$ cat config.mk
export PLATFORM = asap7
export DESIGN_NAME = request_encoder
export DESIGN_NICKNAME = d
export VERILOG_FILES = /design/src/rtl/request_encoder_pkg.sv /design/src/rtl/request_encoder_prio_select.sv /design/src/rtl/request_encoder.sv
export SDC_FILE = /design/constraint.sdc
export NUM_CORES = 1
export LEC_CHECK = 0
export BUFFER_PORTS_ARGS = -buffer_cell BUFx4_ASAP7_75t_R
export CAP_MARGIN = 20
export CORE_AREA = 1 1 7.5 7.7
export CORNER = TC
export DETAILED_ROUTE_END_ITERATION = 10
export DIE_AREA = 0 0 8.5 8.7
export PLACE_DENSITY = 0.76
export SLEW_MARGIN = 20
export SYNTH_ARGS = -nofsm -noshare
export SYNTH_HDL_FRONTEND = slang
export SYNTH_SLANG_ARGS = --single-unit
export TNS_END_PERCENT = 30
$ cat constraint.sdc
# times in ps, capacitances in fF
create_clock -name clk -period 230 [get_ports clk]
set_clock_uncertainty 15 [all_clocks]
set_input_delay 23 -clock clk [delete_from_list [all_inputs] [get_ports clk]]
set_output_delay 23 -clock clk [all_outputs]
set_load 2 [all_outputs]
$ cat src/rtl/request_encoder_pkg.sv
// rtl/request_encoder_pkg.sv - shared defaults, state encoding and width helper for request_encoder
package request_encoder_pkg;

  localparam int N_DEFAULT = 4;

  typedef enum logic {
    EMPTY = 1'b0,
    FULL  = 1'b1
  } state_t;

  function automatic int clog2(input int value);
    int r;
    r = 0;
    while ((1 << r) < value) r++;
    return r;
  endfunction

endpackage

$ cat src/rtl/request_encoder_prio_select.sv
// rtl/request_encoder_prio_select.sv - combinational first-set search from a start index, wrapping
module prio_select
  import request_encoder_pkg::*;
#(
  parameter int N = N_DEFAULT
) (
  input  logic [(1<<N)-1:0] pend,
  input  logic [N-1:0]      start,
  output logic              found,
  output logic [N-1:0]      idx
);

  localparam int W = 1 << N;

  logic [N-1:0] j;

  // Scan from farthest to nearest so the nearest set bit at or above start wins.
  always_comb begin
    found = 1'b0;
    idx   = '0;
    j     = '0;
    for (int k = W - 1; k >= 0; k--) begin
      j = start + N'(k);
      if (pend[j]) begin
        found = 1'b1;
        idx   = j;
      end
    end
  end

endmodule

$ cat src/rtl/request_encoder.sv
// rtl/request_encoder.sv - multi-hot request vector to encoded address stream, valid/ready drained
// Optional ROUND_ROBIN_EN: rotating start pointer instead of lowest-index priority.
module request_encoder
  import request_encoder_pkg::*;
#(
  parameter int N = N_DEFAULT
) (
  input  logic                clk,
  input  logic                rst,
  input  logic                en,
  input  logic [(1<<N)-1:0]   req,
  output logic [N-1:0]        addr_out,
  output logic                valid,
  input  logic                ready,
  output logic [(1<<N)-1:0]   pend_vec,
  output logic                busy
);

  localparam int W = 1 << N;

  if (clog2(W) != N) begin : g_width_check
    $error("request_encoder: request width does not match address width");
  end

  state_t          state;
  logic            found;
  logic            load;
  logic [N-1:0]    sel_idx;
  logic [N-1:0]    start_idx;
  logic [W-1:0]    clr_mask;
  logic [W-1:0]    pend_next;

`ifdef ROUND_ROBIN_EN
  logic [N-1:0]    rr_ptr;

  always_ff @(posedge clk) begin
    if (rst)
      rr_ptr <= '0;
    else if (load)
      rr_ptr <= sel_idx + N'(1);
  end

  assign start_idx = rr_ptr;
`else
  assign start_idx = '0;
`endif

  prio_select #(.N(N)) u_prio_select (
    .pend  (pend_vec),
    .start (start_idx),
    .found (found),
    .idx   (sel_idx)
  );

  // Selection only looks at already-latched pending bits, never same-edge req.
  assign load = found && ((state == EMPTY) || ready);

  always_comb begin
    clr_mask = '0;
    if (load) clr_mask[sel_idx] = 1'b1;
    pend_next = (pend_vec & ~clr_mask) | (en ? req : '0);
  end

  always_ff @(posedge clk) begin
    if (rst) begin
      state    <= EMPTY;
      addr_out <= '0;
      pend_vec <= '0;
    end else begin
      pend_vec <= pend_next;
      case (state)
        EMPTY: begin
          if (found) begin
            addr_out <= sel_idx;
            state    <= FULL;
          end
        end
        FULL: begin
          if (ready) begin
            if (found) addr_out <= sel_idx;
            else       state    <= EMPTY;
          end
        end
        default: state <= EMPTY;
      endcase
    end
  end

  assign valid = (state == FULL);
  assign busy  = valid || (pend_vec != '0);

endmodule

==> out/results.ini <==
[placement]
hpwl_um = 416
gp_congestion = 0.505
dp_slack_ps = -34.7
numPortBuffers = 41
dp_cells = 286
place_area_um2 = 28.3

[floorplan]
core_um2 = 41.6
die_w_um = 8.50
num_rows = 24
die_area_um2 = 74.0
io_pins = 42
initial_core_util_pct = 46.8
fp.dieH_um = 8.70

[grt]
grt.overflow.total = 0
grt_max_degree = 23
track_usage_pct = 10.7
first_global_vias = 2050
grt_pass1_wl_um = 990

[clock_tree]
tritoncts = done
clkTransAtPathRegs_ps = 41
htreeDepth = 1
clock-sinks = 21
numCtsBuffers = 3
clk_latency_ps = 49
clock_path_buffers = 2
cts_root_buf = BUFx2

[yosys]
syn_area_um2 = 19.5
ys_seq_area_share_pct = 31.4
synthDistinctLibCells = 26
avgSynthCellArea_um2 = 0.121
ys_ff_latch = 21
synth_cells = 161
yosys_warnings = 1
syn_nets = 181

[cells_and_area]
post-route-util_pct = 80.4
seq_area_um2 = 6.12
syn_to_final_growth_pct = 71.8
final_common_cell = BUFx3
n_fill_cell = 188
final_cell_mix = BUFx3, BUFx6f, BUFx4
stdcell_area_um2 = 33.5
drive_above_1_share_pct = 62.0
stdcell_count = 324
layout.nets = 297
multiInputGateArea_um2 = 11.7
n_antenna_cell = 0

[status]
violations = hold timing, setup timing
status = finished with violations

[timing]
hold_viol_final = 1
max_clock_freq_mhz = 3450
worst_pin_slew_ps = 65.2
rsz0062_at_grt = yes
finalCritPeriodShare_pct = 126
setup_viol = 24
hold-worst-slack_ps = -0.387
min_period_ps = 290
setup_slack_ps = -59.8
finalMaxSlewViolations = 0
slew_headroom_pct = 79.6

[pwr]
irDropWorstVdd_mv = 3.56
finalPower_mw = 0.393
pwr_density_cell_nw_per_um2 = 11700
p_leak_nw = 34.7

[critical_path]
worst-r2r-cell-count = 6
critPathMaxFanout = 3
cp.required_ps = 192
arrival_ps = 252
crit_type = reg -> out
cp-end-kind = primary output
cp-start-kind = flip-flop

[drt]
dr.pass1.iters = 3
routedWlPerCell_um = 1.89
drt-total-wl_um = 611
drc = 0
drt-initial-drc-count = 40
viasPerCell = 6.51
vias = 2110
ant_nets = 0

[worst_hold_path]
whs_path_depth = 4
hold_class = in -> reg

[run]
maxCapViolations = 0

synthesized netlist by cell type (all sizes together):
library cell	count	area share, %
INV	29	6.5
DFFHQN	21	31
NAND2	14	6.3
AO21	13	5.8
AOI21	9	5.4
AND2	8	3.6
AND4	8	4.5
AOI211	8	7.2
OA21	8	4.2
AND3	7	3.1
BUF	6	2.7
OR3	6	2.7
OA211	5	3.0
AOI221	4	4.2
NOR2	3	1.3
AO221	2	1.6
AO22	2	1.3
AO32	2	1.2
OR2	2	0.90
OR4	2	1.2
AOI22	1	0.75
OA31	1	1.1
registers in the layout (all words and copies together) (netlist names):
| signal | count |
|---|---|
| addr_out | 4 |
| pend_vec | 16 |
| valid | 1 |
power breakdown:
group	leakage [nW]	total (mW)	switching (mW)	internal [mW]
sequential	4.75	0.126	0.00637	0.119
combinational	29.5	0.199	0.0862	0.113
clock	0.512	0.0680	0.0362	0.0317
total	34.7	0.393	0.129	0.264
cells by family after synthesis:
group | share of synthesized area [%]
compound gates | 35.8
buf+inv | 9.20
flops | 31.4
simple gates | 23.6
critical path: stages, from the launching register on:
cell and delay (ps):
DFFHQNx1 65, AND4x1 44, AND2x2 28, AND4x2 38, INVx2 9, BUFx6f 17
stage by stage:
stage / setup TNS (ps) / hold slack, ps
after CTS: -532 / 1.06
after global placement: -349 / 33.9
after floorplan: -255 / 12.3
final: -628 / -0.387
after detailed placement: -457 / 34.4
after global routing: -743 / 0.0926
worst paths after layout:
kind,from,end,slack (ps)
setup / recovery,pend_vec[11]$_SDFF_PP0_,busy,-60
hold / removal,req[15],pend_vec[15]$_SDFF_PP0_,-0.4
setup reg to reg,pend_vec[1]$_SDFF_PP0_,pend_vec[11]$_SDFF_PP0_,-39
hold reg to reg,addr_out[0]$_SDFFE_PP0P_,addr_out[0]$_SDFFE_PP0P_,54
layer usage:
metal	routed length, um	global-route usage (%)	up-vias
M6	0	0	0
M4	65	2.97	27
M2	195	21.3	1120
M3	328	24.2	165
M7	0	0	-
M5	22	2.84	0
M1	-	-	798
cell type report:
cell class,count,share of cell area (%)
Timing Repair Buffer,117,36.4
Multi-Input combinational cell,105,34.9
Sequential cell,21,18.3
Inverter,29,4.96
Tap cell,48,4.18
Clock buffer,4,1.26
what timing repair did:
| action | 4_1_cts | 5_1_grt |
|---|---|---|
| hold buffers | 16 | 1 |
| endpoints found under the hold margin | 16 | 1 |
| setup buffers | 16 | 3 |
| pin swaps | 17 | 9 |
| endpoints found under the setup margin | 24 | 32 |
| gates resized for setup | 50 | 23 |
Note: power is estimated with default switching activity, not from simulation.
